==> src/rtl/dfm_gate_ctrl.sv <==
// dfm_gate_ctrl: measurement sequencer for the digital frequency meter.
// Opens a gate window of a range-dependent length, waits for the external
// counter to settle, reads its result twice until two samples agree, and
// optionally auto-ranges before publishing the count with a valid strobe.
module dfm_gate_ctrl #(
    parameter int unsigned GATE0    = 50_000,
    parameter int unsigned GATE1    = 500_000,
    parameter int unsigned GATE2    = 5_000_000,
    parameter int unsigned GATE3    = 50_000_000,
    parameter int unsigned SETTLE   = 8,
    parameter int unsigned LOW_THR  = 1000,
    parameter int unsigned HIGH_THR = 200_000_000
) (
    input  logic        clk,
    input  logic        rst_n,
    input  logic        start,
    input  logic        cont,
    input  logic        auto_en,
    input  logic [1:0]  range_sel,
    input  logic [27:0] cnt_in,
    output logic        gate,
    output logic [27:0] result,
    output logic [1:0]  result_range,
    output logic        valid,
    output logic        busy,
    output logic        err
);

    typedef enum logic [2:0] {
        S_IDLE, S_GATE, S_SETTLE, S_SAMP0, S_SAMP1, S_EVAL, S_DONE
    } state_t;

    localparam logic [27:0] LOW_T    = 28'(LOW_THR);
    localparam logic [27:0] HIGH_T   = 28'(HIGH_THR);
    localparam logic [31:0] SETTLE_M = 32'(SETTLE) - 32'd1;

    // Timer reload value for a gate of the given range (counts down to zero).
    function automatic logic [31:0] gate_load(input logic [1:0] r);
        logic [31:0] len;
        case (r)
            2'd0:    len = 32'(GATE0);
            2'd1:    len = 32'(GATE1);
            2'd2:    len = 32'(GATE2);
            default: len = 32'(GATE3);
        endcase
        return len - 32'd1;
    endfunction

    state_t      state_q, state_d;
    logic [31:0] tmr_q, tmr_d;
    logic        gate_q, gate_d;
    logic [1:0]  range_q, range_d;         // range of the measurement in flight
    logic [1:0]  range_reg_q, range_reg_d; // last range accepted under auto-ranging
    logic [27:0] s0_q, s0_d;
    logic [27:0] s1_q, s1_d;
    logic [1:0]  retry_q, retry_d;
    logic [1:0]  rr_q, rr_d;
    logic [27:0] result_q, result_d;
    logic [1:0]  result_range_q, result_range_d;
    logic        valid_q, valid_d;
    logic        err_q, err_d;

    // Next-state logic; the result, range and valid are registered together on
    // entry to DONE so that valid is high exactly while the new result is shown.
    always_comb begin
        state_d        = state_q;
        tmr_d          = tmr_q;
        gate_d         = gate_q;
        range_d        = range_q;
        range_reg_d    = range_reg_q;
        s0_d           = s0_q;
        s1_d           = s1_q;
        retry_d        = retry_q;
        rr_d           = rr_q;
        result_d       = result_q;
        result_range_d = result_range_q;
        valid_d        = 1'b0;
        err_d          = err_q;

        case (state_q)
            S_IDLE: begin
                if (start || cont) begin
                    range_d = auto_en ? range_reg_q : range_sel;
                    tmr_d   = gate_load(auto_en ? range_reg_q : range_sel);
                    gate_d  = 1'b1;
                    err_d   = 1'b0;
                    retry_d = 2'd0;
                    rr_d    = 2'd0;
                    state_d = S_GATE;
                end
            end
            S_GATE: begin
                if (tmr_q == 32'd0) begin
                    gate_d  = 1'b0;
                    tmr_d   = SETTLE_M;
                    state_d = S_SETTLE;
                end else begin
                    tmr_d = tmr_q - 32'd1;
                end
            end
            S_SETTLE: begin
                if (tmr_q == 32'd0) begin
                    state_d = S_SAMP0;
                end else begin
                    tmr_d = tmr_q - 32'd1;
                end
            end
            S_SAMP0: begin
                s0_d    = cnt_in;
                state_d = S_SAMP1;
            end
            S_SAMP1: begin
                s1_d = cnt_in;
                if (cnt_in == s0_q) begin
                    state_d = S_EVAL;
                end else if (retry_q == 2'd3) begin
                    // Fourth disagreement: give up on this reading without valid.
                    err_d   = 1'b1;
                    state_d = S_IDLE;
                end else begin
                    retry_d = retry_q + 2'd1;
                    state_d = S_SAMP0;
                end
            end
            S_EVAL: begin
                if (auto_en && rr_q != 2'd3 && s1_q < LOW_T && range_q != 2'd3) begin
                    range_d = range_q + 2'd1;
                    tmr_d   = gate_load(range_q + 2'd1);
                    gate_d  = 1'b1;
                    rr_d    = rr_q + 2'd1;
                    state_d = S_GATE;
                end else if (auto_en && rr_q != 2'd3 && (s1_q > HIGH_T || s1_q == '1)
                             && range_q != 2'd0) begin
                    range_d = range_q - 2'd1;
                    tmr_d   = gate_load(range_q - 2'd1);
                    gate_d  = 1'b1;
                    rr_d    = rr_q + 2'd1;
                    state_d = S_GATE;
                end else begin
                    result_d       = s1_q;
                    result_range_d = range_q;
                    valid_d        = 1'b1;
                    state_d        = S_DONE;
                end
            end
            S_DONE: begin
                if (auto_en) begin
                    range_reg_d = range_q;
                end
                state_d = S_IDLE;
            end
            default: begin
                gate_d  = 1'b0;
                state_d = S_IDLE;
            end
        endcase
    end

    // State and datapath registers; reset discards any measurement in flight.
    always_ff @(posedge clk or negedge rst_n) begin
        if (!rst_n) begin
            state_q        <= S_IDLE;
            tmr_q          <= 32'd0;
            gate_q         <= 1'b0;
            range_q        <= 2'd0;
            range_reg_q    <= 2'd0;
            s0_q           <= 28'd0;
            s1_q           <= 28'd0;
            retry_q        <= 2'd0;
            rr_q           <= 2'd0;
            result_q       <= 28'd0;
            result_range_q <= 2'd0;
            valid_q        <= 1'b0;
            err_q          <= 1'b0;
        end else begin
            state_q        <= state_d;
            tmr_q          <= tmr_d;
            gate_q         <= gate_d;
            range_q        <= range_d;
            range_reg_q    <= range_reg_d;
            s0_q           <= s0_d;
            s1_q           <= s1_d;
            retry_q        <= retry_d;
            rr_q           <= rr_d;
            result_q       <= result_d;
            result_range_q <= result_range_d;
            valid_q        <= valid_d;
            err_q          <= err_d;
        end
    end

    assign gate         = gate_q;
    assign result       = result_q;
    assign result_range = result_range_q;
    assign valid        = valid_q;
    assign busy         = (state_q != S_IDLE);
    assign err          = err_q;

endmodule

==> config.mk <==
export PLATFORM = asap7
export DESIGN_NAME = dfm_gate_ctrl
export DESIGN_NICKNAME = d
export VERILOG_FILES = /design/src/rtl/dfm_gate_ctrl.sv
export SDC_FILE = /design/constraint.sdc
export NUM_CORES = 1
export LEC_CHECK = 0
export BUFFER_PORTS_ARGS = -buffer_cell BUFx4_ASAP7_75t_R
export CAP_MARGIN = 40
export CORE_MARGIN = 1.2
export CORE_UTILIZATION = 56
export CORNER = TC
export CTS_BUF_LIST = BUFx4_ASAP7_75t_R BUFx8_ASAP7_75t_R
export DETAILED_ROUTE_END_ITERATION = 10
export PLACE_DENSITY = 0.76
export SLEW_MARGIN = 0
export SYNTH_ARGS = -nofsm -noshare
export SYNTH_HDL_FRONTEND = slang
export SYNTH_SLANG_ARGS = --single-unit
export TNS_END_PERCENT = 100
==> constraint.sdc <==
# times in ps, capacitances in fF
create_clock -name clk -period 365 [get_ports clk]
set_input_delay 73 -clock clk [delete_from_list [all_inputs] [get_ports clk]]
set_output_delay 73 -clock clk [all_outputs]
set_load 2 [all_outputs]
==> metrics.log, run 1 <==
INFO  metric post-route-period-util = 98.4%
INFO  metric tritoncts_clock_tree = done
INFO  metric max_cap_violations = 0
INFO  metric cp_launch_type = register
INFO  metric dieArea = 264 um2
INFO  metric ctsResizeCount = 0
INFO  metric detailedRoute.firstIterationViolations = 100
INFO  metric ant_nets = 0
INFO  metric postSynthCellCount = 727
INFO  metric critPathMaxStageDelay = 74 ps
INFO  metric power.density = 19700 nW/um2
INFO  metric grt-ovfl-total = 0
INFO  metric cts_num_sinks = roughly 130
INFO  metric final_hold_vios = 0
INFO  metric report.final.setup_viol = 0
INFO  metric static-leakage-power = ~93 nW
INFO  metric detailed_place_hpwl = 1780 um
INFO  metric gp_congestion = 0.574
INFO  metric area_added_between_synthesis_and_finish = 22.6%
INFO  metric timing.critical_path.max_delay_family = simple AND/OR/NAND/NOR gates
INFO  metric yosysTopAreaCell = DFFASRHQNx1_ASAP7_75t_R
INFO  metric clk-insertion-delay-late = 79 ps
INFO  metric core.rowCount = 50
INFO  metric ys_top_cells_by_count = 132 x DFFASRHQNx1_ASAP7_75t_R, 88 x AO21x1_ASAP7_75t_R, 67 x NOR2x1_ASAP7_75t_R
INFO  metric async_reset_ff_share = 100%
INFO  metric filler_cell_count = between 900 and 1000
INFO  metric drt-wirelength-per-cell = 2.11 um
INFO  metric status = finished clean
INFO  metric flip_flop_cell_with_the_highest_count_after_synthesis = DFFASRHQNx1_ASAP7_75t_R
INFO  metric post-cts-setup-buffer-count = 0
INFO  metric max_freq = roughly 2800 MHz
INFO  metric num-nets-final = 1020
INFO  metric post_placement_cell_count = ~1100
INFO  metric viasPerCell = 7.29
INFO  metric cts-root-to-sink-buffers = 2
INFO  metric vdd.ir_drop.worst = 5980 uV
INFO  metric crit_required = between 400 and 500 ps
INFO  metric netlist-cell-type-count = 39
INFO  metric period_minus_slack = 359 ps
INFO  metric antenna_cells_inserted = 0
INFO  metric seq_area = between 50 and 60 um2
INFO  metric wire_length_of_the_first_global_routing_pass = 3710 um
INFO  metric fin_tns_setup = 0 ps
INFO  metric overall_power = roughly 2.6 mW
INFO  metric drv_slew = 0
INFO  metric critPathArrivalTime = 429 ps
INFO  metric drt-pass1-iter-count = 4
INFO  metric cts_clk_pin_slew_worst_paths = roughly 17 ps
INFO  metric clock_tree.htree_level_count = 4
INFO  metric timing_worst_setup_path_type = reg -> reg
INFO  metric grt_max_degree = 58
INFO  metric num_vias = 8001
INFO  metric cts-root-buf = BUFx4_ASAP7_75t_R
INFO  metric synth_top_cell_area_share = 46.6%
INFO  metric die-width = about 16 um
INFO  metric timing.critical_path.mode_cell = AND4x1_ASAP7_75t_R
INFO  metric synth_top_cells_by_area = DFFASRHQNx1_ASAP7_75t_R 47%, AO21x1_ASAP7_75t_R 7.2%, OA21x2_ASAP7_75t_R 6.3%
INFO  metric initial_utilization = 57.8%
INFO  metric multiInputGateArea = 51.8 um2
INFO  metric synth_area = 107 um2
INFO  metric final.setup_skew = 5.07 ps
INFO  metric final_cell_area = 132 um2
INFO  metric ys_ff_latch = ~130
INFO  metric max-slew-margin-rel = 46.3%
INFO  metric synth.yosys.seq_area_share = a little under half
INFO  metric coreArea = 186 um2
INFO  metric portBuffers = 68
INFO  metric remaining_drc_errors = 0
INFO  metric most_frequent_cell_after_synthesis = DFFASRHQNx1_ASAP7_75t_R
INFO  metric drive_gt1_share = 31.5%
INFO  metric setup_repair_after_global_routing_missed_its_margin = false
INFO  metric ys.warnings.count = 1
INFO  metric chipHeight = roughly 16 um
INFO  metric cp_max_delay_cell = DFFASRHQNx1_ASAP7_75t_R
INFO  metric wirelength = 2320 um
INFO  metric critical_path.n_buffers_inverters = 1
INFO  metric vias_in_the_first_global_route = 7320
INFO  metric pin_count = 69
INFO  metric global_route.usage.total = 10.8%
INFO  metric cts-hold-fix-buffers = 0
INFO  metric utilization = 70.9%
INFO  metric cell_area_reported_after_detailed_placement = 127 um2
INFO  metric crit_path_end_kind = register
INFO  metric crit_chain = AND4x1 -> AND3x1 -> AND4x1 -> OR2x2 -> OAI21x1 -> BUFx6f -> OR5x1 -> OA211x2
INFO  metric hold_path_class = in -> async
INFO  metric mean_post_synth_cell_area = approximately 0.15 um2
INFO  metric worstPathMaxFanout = 10
INFO  metric tightest_slew = 172 ps
INFO  metric fin_cells = around 1100
INFO  metric cts_made_buffers = 17
[cells by family (layout without fill, tap and decap cells)]
group / Yosys count / count (layout) / synth area share (%)
flops: 132 / 132 / 46.6
compound gates: 218 / 218 / 21.1
buf+inv: 94 / 233 / 5.21
simple gates: 247 / 247 / 21.8
other cells: 1 / 132 / 0.0407
xor+xnor: 35 / 35 / 5.22
[area by class of cell]
class                   instances  share of cell area [%]
clock buffers                  17                    2.20
tie cells                     132                    4.38
flip-flops and latches        132                    38.0
well taps                     100                    2.21
multi-input cells             500                    39.3
inverters                      58                    1.95
repair buffers                144                    10.8
clock inverters                14                    1.15
[path summary, 6_finish.rpt]
kind	start	to	slack, ps	depth (start not counted)
worst min register to register	gate	gate	58	1
max in group asynchronous	rst_n	s0_q[25]	261	2
min in group clk	cnt_in[8]	s0_q[8]	25	2
worst max register to register	s1_q[20]	tmr_q[21]	6	8
worst min-delay path	rst_n	tmr_q[20]	6	1
worst max-delay path	s1_q[20]	tmr_q[21]	6	8
[registers in the layout (all words and copies together), names as in the netlist, 2 cells and up]
signal / flops
state_q: 3
s1_q: 28
range_q: 2
range_reg_q: 2
tmr_q: 32
s0_q: 28
result: 28
rr_q: 2
result_range: 2
retry_q: 2
[report_power, final]
part           total (mW)  leakage [nW]  internal, mW  switching [mW]
clock network       0.356          5.50         0.173           0.183
logic                1.42          64.9         0.735           0.682
registers           0.827          22.6         0.680           0.147
total                2.60          93.0          1.59            1.01
[cell usage in the layout (no fill, tap or decap), drive strengths merged, types with 12 or more instances in the layout]
cell	count
AND3	30
AND4	30
AND5	12
AO21	88
AOI21	14
BUF	161
DFFASRHQN	132
INV	71
NAND2	52
NOR2	68
OA21	66
OAI21	13
OR2	12
OR3	17
OR4	12
TIEHI	132
XOR2	29
[stage by stage]
step	hold WS (ps)	setup slack, ps
2_1_floorplan	51.8	1.41
3_3_place_gp	57.0	14.5
3_5_place_dp	59.5	10.4
4_1_cts	10.5	9.49
5_1_grt	1.33	1.85
6_report	6.00	5.89
[routing by layer]
metal	wire length [um]	vias to the layer above	GRT usage, %
M1	-	2922	-
M6	0	0	0
M3	1240	559	23.0
M2	779	4454	24.5
M4	239	66	2.89
M7	0	-	0
M5	60	0	2.28
(Power assumes the default switching activity.)
==> run 2, diff against run 1 <==
--- a/config.mk
+++ b/config.mk
@@ -8,11 +8,11 @@
 export BUFFER_PORTS_ARGS = -buffer_cell BUFx4_ASAP7_75t_R
 export CAP_MARGIN = 40
 export CORE_MARGIN = 1.2
-export CORE_UTILIZATION = 56
+export CORE_UTILIZATION = 40
 export CORNER = TC
 export CTS_BUF_LIST = BUFx4_ASAP7_75t_R BUFx8_ASAP7_75t_R
 export DETAILED_ROUTE_END_ITERATION = 10
-export PLACE_DENSITY = 0.76
+export PLACE_DENSITY = 0.57
 export SLEW_MARGIN = 0
 export SYNTH_ARGS = -nofsm -noshare
 export SYNTH_HDL_FRONTEND = slang
==> metrics.log, run 2 (synthesis gave the netlist of run 1 again) <==
INFO  metric portBuffers = 68 (unchanged)
INFO  metric cts-root-to-sink-buffers = 2 (unchanged)
INFO  metric core.rowCount = 60 (+20%)
INFO  metric crit_required = 292 ps (-143 ps)
INFO  metric post_placement_cell_count = 1090 (+2.3%)
INFO  metric grt-ovfl-total = 0 (unchanged)
INFO  metric critPathArrivalTime = 279 ps (-151 ps)
INFO  metric crit_path_end_kind = primary output
INFO  metric setup_repair_after_global_routing_missed_its_margin = false
INFO  metric overall_power = 2.65 mW (+1.8%)
INFO  metric grt_max_degree = 58 (unchanged)
INFO  metric cp_launch_type = register
INFO  metric fin_cells = 1127 (+2.7%)
INFO  metric tightest_slew = 132 ps (-39.8 ps)
INFO  metric vias_in_the_first_global_route = 7202 (-1.6%)
INFO  metric drive_gt1_share = 32.3% (+0.78 points)
INFO  metric route.m3.wl = 1260 um (+1.9%)
INFO  metric detailed_place_hpwl = 1810 um (+1.7%)
INFO  metric wirelength_m2 = 905 um (+16%)
INFO  metric detailedRoute.firstIterationViolations = 198 (+98%)
INFO  metric power.switching = 1.03 mW (+1.8%)
INFO  metric mostFrequentLayoutCells = 132 x DFFASRHQNx1_ASAP7_75t_R, 132 x TIEHIx1_ASAP7_75t_R, 88 x AO21x1_ASAP7_75t_R, 74 x BUFx3_ASAP7_75t_R, 69 x BUFx4_ASAP7_75t_R
INFO  metric antenna_cells_inserted = 0 (unchanged)
INFO  metric fin_tns_setup = 0 ps (unchanged)
INFO  metric global_route.usage.total = 8.45% (-2.4 points)
INFO  metric switching_fraction_of_total_power = 38.9% (about the same)
INFO  metric vdd.ir_drop.worst = 7990 uV (+34%)
INFO  metric register_share_of_total_power = 31.1% (-0.7 points)
INFO  metric status = finished clean
INFO  metric internal_power = 1.62 mW (+1.8%)
INFO  metric die-width = 18.8 um (+16%)
INFO  metric final.setup_skew = 5.87 ps (+0.806 ps)
INFO  metric cts_made_buffers = 17 (unchanged)
INFO  metric coreArea = 264 um2 (+42%)
INFO  metric viasPerCell = 6.84 (-6.2%)
INFO  metric dieArea = 353 um2 (+34%)
INFO  metric worst_r2r_endpoint = tmr_q[6]
INFO  metric wire_length_of_the_first_global_routing_pass = 3750 um (+1.0%)
INFO  metric cts_num_sinks = 132 (unchanged)
INFO  metric final_hold_vios = 0 (unchanged)
INFO  metric report.final.setup_viol = 0 (unchanged)
INFO  metric timing_worst_setup_path_type = reg -> out
INFO  metric period_minus_slack = 352 ps (-7.37 ps)
INFO  metric filler_cell_count = 1437 (+49%)
INFO  metric ant_nets = 0 (unchanged)
INFO  metric post-route-period-util = 96.4% (-2.0 points)
INFO  metric pwr-share-clk = 15.1% (+1.4 points)
INFO  metric utilization = 51.2% (-20 points)
INFO  metric cts-root-buf = BUFx4_ASAP7_75t_R
INFO  metric area_added_between_synthesis_and_finish = 25.7%
INFO  metric chipHeight = 18.8 um (+16%)
INFO  metric m4WireLength = 138 um (-42%)
INFO  metric gp_congestion = 0.544 (-5.3%)
INFO  metric max_cap_violations = 0 (unchanged)
INFO  metric reg2reg_depth = 8 (unchanged)
INFO  metric cts_clk_pin_slew_worst_paths = 18 ps (about the same)
INFO  metric clock_tree.htree_level_count = 4 (unchanged)
INFO  metric clk-insertion-delay-late = 81 ps (+2 ps)
INFO  metric pin_count = 69 (unchanged)
INFO  metric num-nets-final = 1029 (+0.88%)
INFO  metric wirelength = 2360 um (+1.9%)
INFO  metric num_vias = 7713 (-3.6%)
INFO  metric static-leakage-power = 95.0 nW (+2.1%)
INFO  metric drt-pass1-iter-count = 4 (unchanged)
INFO  metric largest_register = tmr_q
INFO  metric setup_slack_of_the_most_critical_reg_to_reg_path = 14 ps (+8 ps)
INFO  metric initial_utilization = 40.7% (-17 points)
INFO  metric rr_startpoint = s1_q[12]
INFO  metric max-slew-margin-rel = 58.7% (+12 points)
INFO  metric power.density = 19600 nW/um2 (-0.77%)
INFO  metric power.combinational.fraction = 53.8% (-0.7 points)
INFO  metric worstPathMaxFanout = 8 (-2)
INFO  metric remaining_drc_errors = 0 (unchanged)
INFO  metric drt-wirelength-per-cell = 2.09 um (-0.85%)
INFO  metric hold_path_class = in -> async
INFO  metric max_freq = 2840 MHz (+2.1%)
INFO  metric largest_register_ffs = 32 (unchanged)
INFO  metric top_layer_used = M5
INFO  metric drv_slew = 0 (unchanged)
INFO  metric tritoncts_clock_tree = done
run 2: how the worst max path moves through the flow:
stage          startpoint        end  slack (ps)
2_1_floorplan    s1_q[24]  tmr_q[14]           1
3_3_place_gp     s1_q[11]  tmr_q[19]          10
3_5_place_dp      auto_en   tmr_q[8]           9
4_1_cts          s1_q[23]  tmr_q[16]           6
5_1_grt        state_q[0]       busy           1
6_report       state_q[2]       busy          13
run 2: power by group through the flow:
stage / Combinational, mW / Clock (mW) / Sequential, mW
floorplan: 1.06 / 0 / 0.843
detailed placement: 1.42 / 0 / 0.834
global placement: 1.42 / 0 / 0.833
global route: 1.50 / 0.420 / 0.836
finish: 1.42 / 0.399 / 0.823
CTS: 1.42 / 0.406 / 0.824
run 2: layer usage:
layer	up-vias	GRT usage, %
M1	2941	-
M2	4401	18.7
M3	312	18.3
M4	59	2.29
M5	0	1.75
M6	0	0
M7	-	0
run 2: metrics by stage:
stage / area [um2] / hold slack [ps] / worst slack, ps
2_1_floorplan: 113 / 51.8 / 1.41
3_3_place_gp: 128 / 59.5 / 9.96
3_5_place_dp: 128 / 59.9 / 8.57
4_1_cts: 135 / 4.41 / 5.74
5_1_grt: 135 / 14.8 / 1.08
6_report: 135 / 17.7 / 13.3
run 2: repair_timing:
item / CTS / global route
setup buffers: 0 / 4
resized for setup: 0 / 1
hold buffers: 0 / 1
endpoints found under the setup margin: 0 / 13
endpoints found under the hold margin: 0 / 2
run 2: layout make-up:
type / instances / area, um2 / share of cell area, %
multi-input combinational: 500 / 52.0 / 38.5
sequential: 132 / 50.0 / 37.0
timing repair buffer: 153 / 14.9 / 11.1
tie: 132 / 5.77 / 4.27
tap: 120 / 3.50 / 2.59
clock inverter: 14 / 3.28 / 2.43
clock buffer: 18 / 3.08 / 2.28
inverter: 58 / 2.57 / 1.90
run 2: critical path: stages (launching register included):
cell and delay [ps]:
DFFASRHQNx1_ASAP7_75t_R 81, INVx1_ASAP7_75t_R 19, BUFx3_ASAP7_75t_R 29, OR3x1_ASAP7_75t_R 37, BUFx4_ASAP7_75t_R 31
==> run 3, diff against run 2 <==
--- a/config.mk
+++ b/config.mk
@@ -8,11 +8,11 @@
 export BUFFER_PORTS_ARGS = -buffer_cell BUFx4_ASAP7_75t_R
 export CAP_MARGIN = 40
 export CORE_MARGIN = 1.2
-export CORE_UTILIZATION = 40
+export CORE_UTILIZATION = 30
 export CORNER = TC
-export CTS_BUF_LIST = BUFx4_ASAP7_75t_R BUFx8_ASAP7_75t_R
 export DETAILED_ROUTE_END_ITERATION = 10
-export PLACE_DENSITY = 0.57
+export PLACE_DENSITY = 0.45
+export SETUP_SLACK_MARGIN = 50.0
 export SLEW_MARGIN = 0
 export SYNTH_ARGS = -nofsm -noshare
 export SYNTH_HDL_FRONTEND = slang
==> metrics.log, run 3 (synthesis gave the netlist of run 1 again) <==
INFO  metric route.m3.wl = 1460 um (+15%)
INFO  metric hold-worst-slack = 3.98 ps (-13.7 ps)
INFO  metric post-route-period-util = 94.5% (-1.8 points)
INFO  metric area_added_between_synthesis_and_finish = 33.5%
INFO  metric cp_launch_type = register
INFO  metric gp_congestion = 0.556 (+2.2%)
INFO  metric wirelength_m2 = 1050 um (+16%)
INFO  metric max_freq = 2900 MHz (+1.9%)
INFO  metric die-width = 21.3 um (+13%)
INFO  metric crit_path_end_kind = register
INFO  metric ant_nets = 0 (unchanged)
INFO  metric period_minus_slack = 345 ps (-6.71 ps)
INFO  metric drt-pass1-iter-count = 3 (-1)
INFO  metric detailedRoute.firstIterationViolations = 145 (-27%)
INFO  metric filler_cell_count = 1779 (+24%)
INFO  metric final_hold_vios = 0 (unchanged)
INFO  metric largest_register_ffs = 32 (unchanged)
INFO  metric grt_max_degree = 58 (unchanged)
INFO  metric num-nets-final = 1082 (+5.2%)
INFO  metric hold_path_class = in -> async
INFO  metric power.density = 20400 nW/um2 (+4.0%)
INFO  metric vias_in_the_first_global_route = 7403 (+2.8%)
INFO  metric cts-hold-fix-buffers = 0 (unchanged)
INFO  metric vdd.ir_drop.worst = 4890 uV (-39%)
INFO  metric grt-ovfl-total = 0 (unchanged)
INFO  metric tightest_slew = 121 ps (-11.3 ps)
INFO  metric cts_num_sinks = 132 (unchanged)
INFO  metric status = finished clean
INFO  metric cts_clk_pin_slew_worst_paths = 16 ps (-2 ps)
INFO  metric pin_count = 69 (unchanged)
INFO  metric chipHeight = 21.3 um (+13%)
INFO  metric wirelength = 2710 um (+15%)
INFO  metric viasPerCell = 6.68 (-2.4%)
INFO  metric m4WireLength = 147 um (+6.5%)
INFO  metric drt-wirelength-per-cell = 2.26 um (+8.0%)
INFO  metric fin_tns_setup = 0 ps (unchanged)
INFO  metric global_route.usage.total = 7.36% (-1.1 points)
INFO  metric clk-insertion-delay-late = 86 ps (+6 ps)
INFO  metric dieArea = 455 um2 (+29%)
INFO  metric setup_slack_of_the_most_critical_reg_to_reg_path = 20 ps (+6 ps)
INFO  metric utilization = 40.9% (-10 points)
INFO  metric report.final.setup_viol = 0 (unchanged)
INFO  metric wire_length_of_the_first_global_routing_pass = 4180 um (+11%)
INFO  metric cts-root-to-sink-buffers = 2 (unchanged)
INFO  metric tritoncts_clock_tree = done
INFO  metric largest_register = tmr_q
INFO  metric num_vias = 8005 (+3.8%)
INFO  metric post_placement_cell_count = 1108 (+1.7%)
INFO  metric critPathArrivalTime = 421 ps (+143 ps)
INFO  metric detailed_place_hpwl = 1960 um (+8.3%)
INFO  metric drive_gt1_share = 38.8% (+6.5 points)
INFO  metric initial_utilization = 30.6% (-10 points)
INFO  metric crit_required = 441 ps (+149 ps)
INFO  metric max-slew-margin-rel = 62.3% (+3.5 points)
INFO  metric worstPathMaxFanout = 8 (unchanged)
INFO  metric remaining_drc_errors = 0 (unchanged)
INFO  metric seq_area = 50.0 um2 (unchanged)
INFO  metric max_cap_violations = 0 (unchanged)
INFO  metric timing_worst_setup_path_type = reg -> reg
INFO  metric portBuffers = 68 (unchanged)
INFO  metric fin_cells = 1198 (+6.3%)
INFO  metric multiInputGateArea = 54.0 um2 (+3.9%)
INFO  metric antenna_cells_inserted = 0 (unchanged)
INFO  metric final.setup_skew = 6.27 ps (+0.400 ps)
INFO  metric overall_power = 2.92 mW (+10%)
INFO  metric mostFrequentLayoutCells = 132 x DFFASRHQNx1_ASAP7_75t_R, 132 x TIEHIx1_ASAP7_75t_R, 105 x BUFx3_ASAP7_75t_R, 87 x AO21x1_ASAP7_75t_R, 70 x BUFx4_ASAP7_75t_R
INFO  metric drv_slew = 0 (unchanged)
INFO  metric cts_made_buffers = 17 (unchanged)
INFO  metric static-leakage-power = 112 nW (+18%)
INFO  metric clock_tree.htree_level_count = 4 (unchanged)
INFO  metric setup_repair_after_global_routing_missed_its_margin = true
INFO  metric coreArea = 351 um2 (+33%)
INFO  metric core.rowCount = 69 (+15%)
INFO  metric cts-root-buf = BUFx4_ASAP7_75t_R
[run 3: worst paths after layout]
kind / end / depth (start not counted) / startpoint
min in group clk: s1_q[20] / 2 / cnt_in[20]
max in group asynchronous: s1_q[3] / 2 / rst_n
min: tmr_q[18] / 1 / rst_n
max: tmr_q[12] / 8 / s1_q[16]
min reg2reg: gate / 1 / gate
max reg2reg: tmr_q[12] / 8 / s1_q[16]
[run 3: timing repair]
| item | CTS | global route |
|---|---|---|
| resized for setup | 71 | 6 |
| setup endpoints to repair | 71 | 71 |
| setup buffers | 42 | 9 |
| pin swaps | 28 | 17 |
| cloned | 7 | 0 |
[run 3: area by class of cell]
class	count	share of cell area, %
Clock inverter	9	0.722
Multi-Input combinational cell	500	37.6
Sequential cell	132	34.9
Timing Repair inverter	1	0.0508
Timing Repair Buffer	205	15.1
Inverter	58	1.83
Tie cell	132	4.02
Clock buffer	23	2.96
Tap cell	138	2.80
[run 3: metrics by stage]
stage,cell area [um2],setup slack [ps]
3_5_place_dp,129,3.23
3_3_place_gp,129,4.32
5_1_grt,143,3.74
6_report,143,20.0
4_1_cts,142,17.8
2_1_floorplan,114,1.60
[run 3: worst max-delay path: stages (launching register included)]
cell                     delay [ps]
DFFASRHQNx1_ASAP7_75t_R          68
OR4x1_ASAP7_75t_R                49
OR4x1_ASAP7_75t_R                39
AO21x1_ASAP7_75t_R               26
AOI211x1_ASAP7_75t_R             27
OAI21x1_ASAP7_75t_R              22
BUFx6f_ASAP7_75t_R               26
OR3x1_ASAP7_75t_R                40
OA211x2_ASAP7_75t_R              36
[run 3: where the power goes]
group	switching (mW)	leakage (nW)	internal [mW]
registers	0.147	22.6	0.681
clock network	0.189	7.18	0.248
logic	0.754	82.0	0.902
[run 3: layer usage]
| metal | track usage, % | share of wire [%] |
|---|---|---|
| M5 | 1.49 | 1.9 |
| M6 | 0 | 0 |
| M7 | 0 | 0 |
| M3 | 16.2 | 54 |
| M4 | 2.30 | 5.4 |
| M2 | 15.6 | 39 |
